<file path="src/rtl/uart_pkg.sv">
// Shared UART constants and byte-FSM state encoding (receiver and transmitter).
package uart_pkg;

   localparam int CLK_FS       = 24_000_000;
   localparam int UART_BPS     = 460_800;
   localparam int BPS_CNT      = CLK_FS / UART_BPS;   // 52 clocks per bit
   localparam int FRAME_BYTES  = 11;
   localparam int FRAME_W      = 8 * FRAME_BYTES;
   localparam int TIMEOUT_BITS = 20;

   // The synchroniser and edge register put the FSM a few clocks behind the
   // wire. START is entered with clk_cnt already advanced by this amount, so
   // the mid-bit sample sits early enough to land inside the half-length
   // stop bit that our transmitter sends between back-to-back bytes.
   localparam int SYNC_LAT     = 3;

   typedef enum logic [2:0] {
      IDLE      = 3'd0,
      START     = 3'd1,
      DATA      = 3'd2,
      STOP      = 3'd3,
      WAIT_HIGH = 3'd4
   } rx_state_t;

endpackage

</file>
<file path="src/rtl/uart_frame_receiver_if.sv">
// Serial input and frame-level outputs of the UART frame receiver.
interface uart_frame_receiver_if;
   import uart_pkg::*;

   logic               rxd;
   logic [FRAME_W-1:0] rx_data;
   logic               rx_done;
   logic               frame_err;
   logic               rx_busy;

   // master: the receiver; slave: the line driver / consuming logic
   modport master (
      input  rxd,
      output rx_data,
      output rx_done,
      output frame_err,
      output rx_busy
   );

   modport slave (
      output rxd,
      input  rx_data,
      input  rx_done,
      input  frame_err,
      input  rx_busy
   );
endinterface

</file>
<file path="src/rtl/uart_rx_byte.sv">
// 8N1 byte deserialiser: synchroniser, start-edge detect, byte FSM.
// byte_valid_o / stop_err_o are single-cycle pulses in the stop-sample cycle.
module uart_rx_byte
   import uart_pkg::*;
(
   input  logic       sys_clk,
   input  logic       sys_rst_n,
   input  logic       rxd_i,
   output logic [7:0] byte_o,
   output logic       byte_valid_o,
   output logic       stop_err_o,
   output logic       start_o,
   output logic       busy_o
);

   localparam int               CNT_W     = $clog2(BPS_CNT);
   localparam logic [CNT_W-1:0] CNT_MID   = CNT_W'(BPS_CNT / 2);
   localparam logic [CNT_W-1:0] CNT_LAST  = CNT_W'(BPS_CNT - 1);
   localparam logic [CNT_W-1:0] CNT_ENTRY = CNT_W'(SYNC_LAT);

   logic             rxd_meta_q;
   logic             rxd_sync_q;
   logic             rxd_prev_q;
   logic             start_edge;

   rx_state_t        state_q, state_d;
   logic [CNT_W-1:0] clk_cnt_q, clk_cnt_d;
   logic [2:0]       bit_idx_q, bit_idx_d;
   logic [7:0]       shift_q, shift_d;
   logic             cnt_mid;
   logic             cnt_last;
   logic [CNT_W-1:0] cnt_wrap;

   // two-flop synchroniser plus a delayed copy for falling-edge detection
   always_ff @(posedge sys_clk or negedge sys_rst_n) begin
      if (!sys_rst_n) begin
         rxd_meta_q <= 1'b1;
         rxd_sync_q <= 1'b1;
         rxd_prev_q <= 1'b1;
      end else begin
         rxd_meta_q <= rxd_i;
         rxd_sync_q <= rxd_meta_q;
         rxd_prev_q <= rxd_sync_q;
      end
   end

   assign start_edge = rxd_prev_q & ~rxd_sync_q;
   assign cnt_mid    = (clk_cnt_q == CNT_MID);
   assign cnt_last   = (clk_cnt_q == CNT_LAST);
   assign cnt_wrap   = cnt_last ? '0 : clk_cnt_q + 1'b1;

   // byte FSM state, bit counter and shift register
   always_ff @(posedge sys_clk or negedge sys_rst_n) begin
      if (!sys_rst_n) begin
         state_q   <= IDLE;
         clk_cnt_q <= '0;
         bit_idx_q <= '0;
         shift_q   <= '0;
      end else begin
         state_q   <= state_d;
         clk_cnt_q <= clk_cnt_d;
         bit_idx_q <= bit_idx_d;
         shift_q   <= shift_d;
      end
   end

   // next-state and per-cycle strobes of the byte FSM
   always_comb begin
      state_d      = state_q;
      clk_cnt_d    = clk_cnt_q;
      bit_idx_d    = bit_idx_q;
      shift_d      = shift_q;
      byte_valid_o = 1'b0;
      stop_err_o   = 1'b0;
      start_o      = 1'b0;

      case (state_q)
         IDLE: begin
            if (start_edge) begin
               start_o   = 1'b1;
               state_d   = START;
               clk_cnt_d = CNT_ENTRY;
            end
         end
         START: begin
            clk_cnt_d = cnt_wrap;
            if (cnt_mid && rxd_sync_q) begin
               // glitch, not a start bit
               state_d   = IDLE;
               clk_cnt_d = '0;
            end else if (cnt_last) begin
               state_d   = DATA;
               bit_idx_d = '0;
            end
         end
         DATA: begin
            clk_cnt_d = cnt_wrap;
            if (cnt_mid) begin
               shift_d = {rxd_sync_q, shift_q[7:1]};
            end
            if (cnt_last) begin
               if (bit_idx_q == 3'd7) begin
                  state_d = STOP;
               end else begin
                  bit_idx_d = bit_idx_q + 1'b1;
               end
            end
         end
         STOP: begin
            clk_cnt_d = cnt_wrap;
            if (cnt_mid) begin
               clk_cnt_d = '0;
               if (rxd_sync_q) begin
                  // leave at mid-bit so a shortened stop bit still rearms in time
                  byte_valid_o = 1'b1;
                  state_d      = IDLE;
               end else begin
                  stop_err_o = 1'b1;
                  state_d    = WAIT_HIGH;
               end
            end
         end
         WAIT_HIGH: begin
            clk_cnt_d = '0;
            if (rxd_sync_q) begin
               state_d = IDLE;
            end
         end
         default: begin
            state_d   = IDLE;
            clk_cnt_d = '0;
         end
      endcase
   end

   assign byte_o = shift_q;
   assign busy_o = (state_q != IDLE);

endmodule

</file>
<file path="src/rtl/uart_frame_receiver.sv">
// Packs FRAME_BYTES received bytes (first byte in [7:0]) into one word,
// publishes it with an rx_done strobe, and drops partial frames on a stop-bit
// error or an inter-byte idle timeout (frame_err strobe).
module uart_frame_receiver
   import uart_pkg::*;
(
   input  logic                  sys_clk,
   input  logic                  sys_rst_n,
   uart_frame_receiver_if.master rx_if
);

   localparam int               IDX_W    = $clog2(FRAME_BYTES);
   localparam logic [IDX_W-1:0] IDX_LAST = IDX_W'(FRAME_BYTES - 1);
   localparam int               TO_LIMIT = TIMEOUT_BITS * BPS_CNT;
   localparam int               TO_W     = $clog2(TO_LIMIT);
   localparam logic [TO_W-1:0]  TO_END   = TO_W'(TO_LIMIT - 1);

   logic [7:0]             rx_byte;
   logic                   byte_valid;
   logic                   stop_err;
   logic                   start_seen;
   logic                   byte_busy;

   logic [IDX_W-1:0]       idx_q, idx_d;
   logic [FRAME_W-1:0]     shadow_q, shadow_d;
   logic [FRAME_W-1:0]     rx_data_q, rx_data_d;
   logic                   rx_done_q, rx_done_d;
   logic                   frame_err_q, frame_err_d;
   logic [TO_W-1:0]        idle_cnt_q, idle_cnt_d;
   logic [FRAME_BYTES-1:0] lane_we;
   logic                   to_run;

   uart_rx_byte u_rx_byte (
      .sys_clk      (sys_clk),
      .sys_rst_n    (sys_rst_n),
      .rxd_i        (rx_if.rxd),
      .byte_o       (rx_byte),
      .byte_valid_o (byte_valid),
      .stop_err_o   (stop_err),
      .start_o      (start_seen),
      .busy_o       (byte_busy)
   );

   // one write lane per byte slot of the shadow word
   for (genvar gi = 0; gi < FRAME_BYTES; gi++) begin : g_lane
      assign lane_we[gi]            = byte_valid && (idx_q == IDX_W'(gi));
      assign shadow_d[8*gi +: 8]    = lane_we[gi] ? rx_byte : shadow_q[8*gi +: 8];
   end

   assign to_run = !byte_busy && (idx_q != '0);

   // frame index, output word, strobes and idle timeout
   always_comb begin
      idx_d       = idx_q;
      rx_data_d   = rx_data_q;
      rx_done_d   = 1'b0;
      frame_err_d = 1'b0;
      idle_cnt_d  = '0;

      if (!start_seen && to_run) begin
         idle_cnt_d = idle_cnt_q + 1'b1;
      end

      if (byte_valid) begin
         if (idx_q == IDX_LAST) begin
            rx_data_d = shadow_d;
            rx_done_d = 1'b1;
            idx_d     = '0;
         end else begin
            idx_d = idx_q + 1'b1;
         end
      end else if (stop_err) begin
         idx_d       = '0;
         frame_err_d = 1'b1;
      end else if (to_run && (idle_cnt_q == TO_END)) begin
         idx_d       = '0;
         frame_err_d = 1'b1;
         idle_cnt_d  = '0;
      end
   end

   // frame-level state registers
   always_ff @(posedge sys_clk or negedge sys_rst_n) begin
      if (!sys_rst_n) begin
         idx_q       <= '0;
         shadow_q    <= '0;
         rx_data_q   <= '0;
         rx_done_q   <= 1'b0;
         frame_err_q <= 1'b0;
         idle_cnt_q  <= '0;
      end else begin
         idx_q       <= idx_d;
         shadow_q    <= shadow_d;
         rx_data_q   <= rx_data_d;
         rx_done_q   <= rx_done_d;
         frame_err_q <= frame_err_d;
         idle_cnt_q  <= idle_cnt_d;
      end
   end

   assign rx_if.rx_data   = rx_data_q;
   assign rx_if.rx_done   = rx_done_q;
   assign rx_if.frame_err = frame_err_q;
   assign rx_if.rx_busy   = byte_busy | (idx_q != '0);

endmodule
</file>
<file path="src/flat_wrapper.sv">
// flat-port wrapper written by rule: the top's interface ports become plain ports
module uart_frame_receiver_flat import uart_pkg::*;
  (sys_clk, sys_rst_n, rx_if_rxd, rx_if_rx_data, rx_if_rx_done, rx_if_frame_err, rx_if_rx_busy);
  uart_frame_receiver_if rx_if_i ();
  input  logic sys_clk;
  input  logic sys_rst_n;
  input wire logic [$bits(rx_if_i.rxd)-1:0] rx_if_rxd;
  output wire logic [$bits(rx_if_i.rx_data)-1:0] rx_if_rx_data;
  output wire logic [$bits(rx_if_i.rx_done)-1:0] rx_if_rx_done;
  output wire logic [$bits(rx_if_i.frame_err)-1:0] rx_if_frame_err;
  output wire logic [$bits(rx_if_i.rx_busy)-1:0] rx_if_rx_busy;
  assign rx_if_i.rxd = rx_if_rxd;
  assign rx_if_rx_data = rx_if_i.rx_data;
  assign rx_if_rx_done = rx_if_i.rx_done;
  assign rx_if_frame_err = rx_if_i.frame_err;
  assign rx_if_rx_busy = rx_if_i.rx_busy;
  uart_frame_receiver u_core (.sys_clk(sys_clk), .sys_rst_n(sys_rst_n), .rx_if(rx_if_i));
endmodule
</file>
<file path="config.mk">
export PLATFORM = asap7
export DESIGN_NAME = uart_frame_receiver_flat
export DESIGN_NICKNAME = d
export VERILOG_FILES = /design/src/rtl/uart_pkg.sv /design/src/rtl/uart_frame_receiver_if.sv /design/src/rtl/uart_rx_byte.sv /design/src/rtl/uart_frame_receiver.sv /design/src/flat_wrapper.sv
export SDC_FILE = /design/constraint.sdc
export NUM_CORES = 1
export LEC_CHECK = 0
export BUFFER_PORTS_ARGS = -buffer_cell BUFx2_ASAP7_75t_R
export CORE_UTILIZATION = 25
export CORNER = TC
export CTS_CLUSTER_DIAMETER = 5
export DETAILED_ROUTE_END_ITERATION = 12
export HOLD_SLACK_MARGIN = 5.0
export PLACE_DENSITY = 0.46
export SYNTH_ARGS = -nofsm -noshare
export SYNTH_HDL_FRONTEND = slang
export SYNTH_SLANG_ARGS = --single-unit
export TNS_END_PERCENT = 1
</file>
<file path="constraint.sdc">
# times in ps, capacitances in fF
create_clock -name sys_clk -period 315 [get_ports sys_clk]
set_input_delay 0 -clock sys_clk [delete_from_list [all_inputs] [get_ports sys_clk]]
set_output_delay 0 -clock sys_clk [all_outputs]
set_load 5 [all_outputs]
</file>
==> flow_summary.ini, run 1 <==
[detailed_routing]
first_iter_violations = 212
viasPerCell = 6.338
routedWlPerCell_um = 2.175
drc = 0
final_antenna_net_count = 0
vias = 9190
drt_pass1_iterations = 4
drt-total-wl_mm = 3.154

[clock_network]
cts_tree = done
clock_path_buffers = 3
clock_sinks = 208
clock_latency_ps = 89
cts_setup_buffers = 0
numCtsBuffers = 35
htreeDepth = 2
path_clk_slew_ps = 10
clock-root-buffer = BUFx8

[pwr]
pwr_density_cell_mw_per_mm2 = 10650
p_comb_frac = 0.087
seqPwrFrac = 0.242
ir_drop_uv = 3705
p_sw_frac = 0.2788
switching_power_mw = 0.5217
internal_power_mw = 1.349
pwr-share-clk = 0.671
leakage_nw = 149.3

[timing]
rsz0062_at_grt = yes
post-route-min-period_ps = 322.9
worst_slack_ps = -7.934
tightestPinTransition_ps = 155.6
slew_headroom = 0.5139
fmax_ghz = 3.097
fin_crit_sh = 1.025
setup_viol = 34
maxSlewViolCount = 0
setup_tns_ps = -129.4
timing.hold.ws_ps = 16.24
hold_violations = 0
skew_ps = 9.023

[placement]
portBuffers = 93
post-dp-hpwl_mm = 2.129
place_ws_ps = 1.446
routabilityCongestion = 0.5429

[synth]
synth-compound-area-share = 0.1595
dominantRegCellSynth = DFFASRHQNx1
synth_comb_area_leader = simple AND/OR/NAND/NOR gates
syn-cell-area_um2 = 138.8
ys_warn_count = 1
synth-simple-area-share = 0.1873
syn_avg_cell_area_um2 = 0.1517
syn-instance-count = 915
async_flop_share = 1.000
yosysSeqAreaShare = 0.5679
yosys.area_share.xor_xnor = 0.003465
synthAdderAreaFrac = 0
synthDistinctLibCells = 31
yosys_register_bits = 208

[setup_path]
crit_family = simple AND/OR/NAND/NOR gates
start_kind = register
cp_data_arrival_time_ps = 387
crit_path_end_kind = register
required_ps = 379
worstSetupPathType = register to register
slowest_stage = OR5x2
max_stage_delay_ps = 76
cp_num_buf_inv = 2
path_cells = NAND2x1 > OR5x1 > OR5x2 > INVx4 > BUFx12f > OA21x2
cp_max_fo = 30

[worst_hold_path]
min_path_type = input pin to register

[run]
cap_viol_max_count = 0

[die]
fp.coreArea_um2 = 545.4
fp.dieArea_um2 = 653.6
initial_core_util = 0.2546
io_pins = 94
die_w_um = 25.57
fp.dieH_um = 25.57
rows = 86

[global_route]
gr-usage-m2 = 0.1464
grt_pass1_wl_mm = 4.819
grt_max_degree = 74
grtUsagem3 = 0.1097
grt_use_total = 0.05932
grt_busiest_layer = M2
grt_pass1_vias = 8231
overflow = 0
m4_usage = 0.02186

[cells_and_area]
multi_input_area_um2 = 48.68
mostFrequentLayoutCells = DFFASRHQNx1, TIEHIx1, INVx1, OA21x2, NAND2x1
drive_above_1_share = 0.3279
nFillCells = 2608
regArea_um2 = 78.85
final_nets = 1257
area_growth_pct = 26.50
num_antenna_cells = 0

[status]
status = finished with violations
violations = negative setup slack
[power groups by stage]
| stage | sequential (mW) | combinational [mW] | clock, mW |
|---|---|---|---|
| floorplan | 0.466 | 0.109 | 0 |
| global placement | 0.461 | 0.160 | 0 |
| detailed placement | 0.461 | 0.160 | 0 |
| CTS | 0.453 | 0.163 | 1.27 |
| global route | 0.454 | 0.173 | 1.31 |
| finish | 0.453 | 0.162 | 1.26 |
[what timing repair did]
| action | in CTS | in global routing |
|---|---|---|
| cloned | 0 | 0 |
| endpoints found under the hold margin | 124 | 0 |
| setup endpoints to repair | 38 | 123 |
| hold buffers | 11 | 0 |
| pin swaps | 0 | 5 |
[path summary, 6_finish.rpt]
kind | start | end | slack [ps] | cells after the start
worst max-delay path | u_core.u_rx_byte.clk_cnt_q[5] | u_core.rx_if.rx_data[44] | -8 | 6
worst min-delay path | rx_if_rxd | u_core.u_rx_byte.rxd_meta_q | 16 | 7
worst max register to register | u_core.u_rx_byte.clk_cnt_q[5] | u_core.rx_if.rx_data[44] | -8 | 6
worst min register to register | u_core.u_rx_byte.rxd_meta_q | u_core.u_rx_byte.rxd_sync_q | 48 | 1
max in group asynchronous | sys_rst_n | u_core.u_rx_byte.rxd_meta_q | 187 | 6
min in group asynchronous | sys_rst_n | u_core.shadow_q[45] | 22 | 6
[worst min-delay path, stage by stage]
cell and delay, ps:
BUFx2 15, BUFx2 17, BUFx2 17, BUFx2 17, BUFx2 17, BUFx2 17, BUFx2 17
[Yosys cell counts, types with 3 or more instances]
master         n  area, um2
BUFx3         16      1.400
BUFx6f         4     0.5832
AND4x1         7     0.7144
OA21x2       128      13.06
AND3x1        16      1.400
OR4x1         37      3.776
BUFx2         42      3.062
OR5x1          7     0.8165
OR3x1         27      2.362
AND5x1         4     0.4666
DFFASRHQNx1  208      78.85
OA211x2        4     0.4666
AOI21x1       15      1.750
INVx1        139      6.080
NOR3x1         3     0.4811
AND2x2        56      4.899
OAI21x1       15      1.750
OR2x2          4     0.3499
AO21x1        50      4.374
NAND2x1      111      9.710
NOR2x1        10     0.8748
[sequential cells by signal, indices dropped and copies added (netlist names)]
name,flops
u_core.rx_if.rx_data,88
u_core.shadow_q,80
u_core.idle_cnt_q,11
u_core.u_rx_byte.byte_o,8
u_core.u_rx_byte.clk_cnt_q,6
u_core.idx_q,4
u_core.u_rx_byte.bit_idx_q,3
u_core.u_rx_byte.state_q,3
u_core.rx_if.frame_err,1
u_core.rx_if.rx_done,1
u_core.u_rx_byte.rxd_meta_q,1
u_core.u_rx_byte.rxd_prev_q,1
u_core.u_rx_byte.rxd_sync_q,1
[cell type report]
| cell class | instances | share of cell area |
|---|---|---|
| Sequential cell | 208 | 0.4489 |
| Multi-Input combinational cell | 503 | 0.2772 |
| Timing Repair Buffer | 158 | 0.08002 |
| Clock buffer | 49 | 0.07164 |
| Tie cell | 208 | 0.05180 |
| Inverter | 140 | 0.03520 |
| Tap cell | 172 | 0.02855 |
| Clock inverter | 12 | 0.006724 |
[layer usage]
metal	wire, um	part of all wire
M7	0	0
M3	1464	0.46
M5	90	0.029
M2	1369	0.43
M6	0	0
M4	230	0.073
[logic make-up after synthesis]
| family | count (synthesis) |
|---|---|
| AND/OR/NAND/NOR | 283 |
| AO/OA/AOI/OAI | 217 |
| flip-flops | 208 |
| buffers and inverters | 203 |
| XOR/XNOR | 3 |
| other | 1 |
[per-stage QoR]
step           instances  area, um2  utilization  power (mW)
3_3_place_gp        1378      160.3       0.2940      0.6211
5_1_grt             1450      175.6       0.3220       1.936
2_1_floorplan       1122      148.1            -      0.5745
6_report            1450      175.6       0.3220       1.871
3_5_place_dp        1378      160.3       0.2940      0.6212
4_1_cts             1450      175.1       0.3210       1.889
Power figures use the tool's default switching activity.
==> inputs of run 2 (changes only) <==
BUFFER_PORTS_ARGS = -buffer_cell BUFx3_ASAP7_75t_R   (was -buffer_cell BUFx2_ASAP7_75t_R)
clock period = 290 ps   (was 315 ps; I/O delays follow)
==> flow_summary.ini, run 2 (synthesized netlist as in run 1, its figures left out) <==
[clock_network]
numCtsBuffers = 34
htreeDepth = 2
clock-root-buffer = BUFx8
clock_latency_ps = 89
clock_sinks = 208
clock_path_buffers = 3
cts_tree = done
path_clk_slew_ps = 12

[setup_path]
required_ps = 370
worstSetupPathType = register to register
reg2reg_slack_ps = -23
r2r-start = u_core.u_rx_byte.clk_cnt_q[2]
start_kind = register
cp_max_fo = 33
crit_path_end_kind = register
r2r-end = u_core.rx_if.rx_data[74]
cp_data_arrival_time_ps = 393
worstRegToRegCells = 7

[detailed_routing]
drt-total-wl_mm = 3.131
viasPerCell = 6.219
drt_pass1_iterations = 3
drc = 0
vias = 9298
first_iter_violations = 146
final_antenna_net_count = 0
routedWlPerCell_um = 2.094

[cells_and_area]
final_nets = 1302
drive_above_1_share = 0.3522
mostFrequentLayoutCells = DFFASRHQNx1, TIEHIx1, BUFx3, INVx1, OA21x2
utilization = 0.3367
stdcell_count = 1495
largest_reg_flops = 88
area_growth_pct = 32.27
nFillCells = 2574
num_antenna_cells = 0
stdcell_area_um2 = 183.7

[pwr]
pwr_density_cell_mw_per_mm2 = 11110
finalPower_mw = 2.040
ir_drop_uv = 4093
leakage_nw = 171.0

[timing]
fin_crit_sh = 1.079
setup_viol = 146
timing.hold.ws_ps = 15.76
rsz0062_at_grt = yes
slew_headroom = 0.4477
post-route-min-period_ps = 312.9
setup_tns_ps = -1832
tightestPinTransition_ps = 176.7
fmax_ghz = 3.196
skew_ps = 9.171
worst_slack_ps = -22.92
hold_violations = 0
maxSlewViolCount = 0

[global_route]
grt_pass1_wl_mm = 4.794
grt_pass1_vias = 8449
gr-usage-m2 = 0.1388
overflow = 0
grt_busiest_layer = M2
grt_use_total = 0.05867
grt_max_degree = 75
m4_usage = 0.02448
grtUsagem3 = 0.1117

[die]
initial_core_util = 0.2546
fp.dieH_um = 25.57
rows = 86
fp.coreArea_um2 = 545.4
die_w_um = 25.57
io_pins = 94
fp.dieArea_um2 = 653.6

[worst_hold_path]
hold_start = rx_if_rxd
min_to = u_core.u_rx_byte.rxd_meta_q
hold_path_depth = 7
min_path_type = input pin to register

[placement]
post-dp-hpwl_mm = 2.181
place_area_um2 = 165.0
routabilityCongestion = 0.5392
portBuffers = 93
place_inst = 1411
place_ws_ps = -19.28

[status]
status = finished with violations
violations = negative setup slack

[run]
cap_viol_max_count = 0
run 2: worst max path at each step:
stage,from,end,slack [ps],cells past startpoint
2_1_floorplan,u_core.u_rx_byte.clk_cnt_q[2],u_core.rx_if.rx_data[0],-27,7
3_3_place_gp,u_core.u_rx_byte.clk_cnt_q[2],u_core.rx_if.rx_data[64],-16,6
3_5_place_dp,u_core.u_rx_byte.clk_cnt_q[2],u_core.rx_if.rx_data[24],-19,6
4_1_cts,u_core.u_rx_byte.clk_cnt_q[5],u_core.rx_if.rx_data[54],-20,7
5_1_grt,u_core.u_rx_byte.clk_cnt_q[2],u_core.rx_if.rx_data[22],-29,8
6_report,u_core.u_rx_byte.clk_cnt_q[2],u_core.rx_if.rx_data[74],-23,7
run 2: cell type report:
type / count / area (um2) / area share
Sequential cell: 208 / 78.85 / 0.4293
Multi-Input combinational cell: 503 / 49.21 / 0.2679
Timing Repair Buffer: 203 / 20.86 / 0.1136
Clock buffer: 46 / 12.20 / 0.06645
Tie cell: 208 / 9.098 / 0.04954
Inverter: 140 / 6.240 / 0.03398
Tap cell: 172 / 5.016 / 0.02731
Clock inverter: 14 / 2.100 / 0.01143
Timing Repair inverter: 1 / 0.07290 / 0.0003970
run 2: worst max-delay path, cell delays in order, from the launching register on:
cell and delay, ps:
DFFASRHQNx1 62, INVx2 11, OR5x1 55, OR5x2 56
BUFx6f 26, BUFx12f 21, AND2x2 33, AO21x1 22
run 2: repair_timing:
item                       CTS  global route
resized for setup           38            13
cloned                       3             0
hold buffers                11             0
setup endpoints to repair  150           158
setup buffers                9             1
hold endpoints to repair   209             0
pin swaps                    4            11
run 2: where the power goes:
part,leakage [nW],switching (mW),internal (mW)
Clock,20.7,0.455,0.901
Combinational,121,0.117,0.0755
Sequential,29.3,0.00633,0.485
run 2: per-layer routing:
layer,routed length (um),part of all wire
M6,0,0
M3,1464,0.47
M2,1325,0.42
M4,251,0.080
M5,89,0.028
M7,0,0
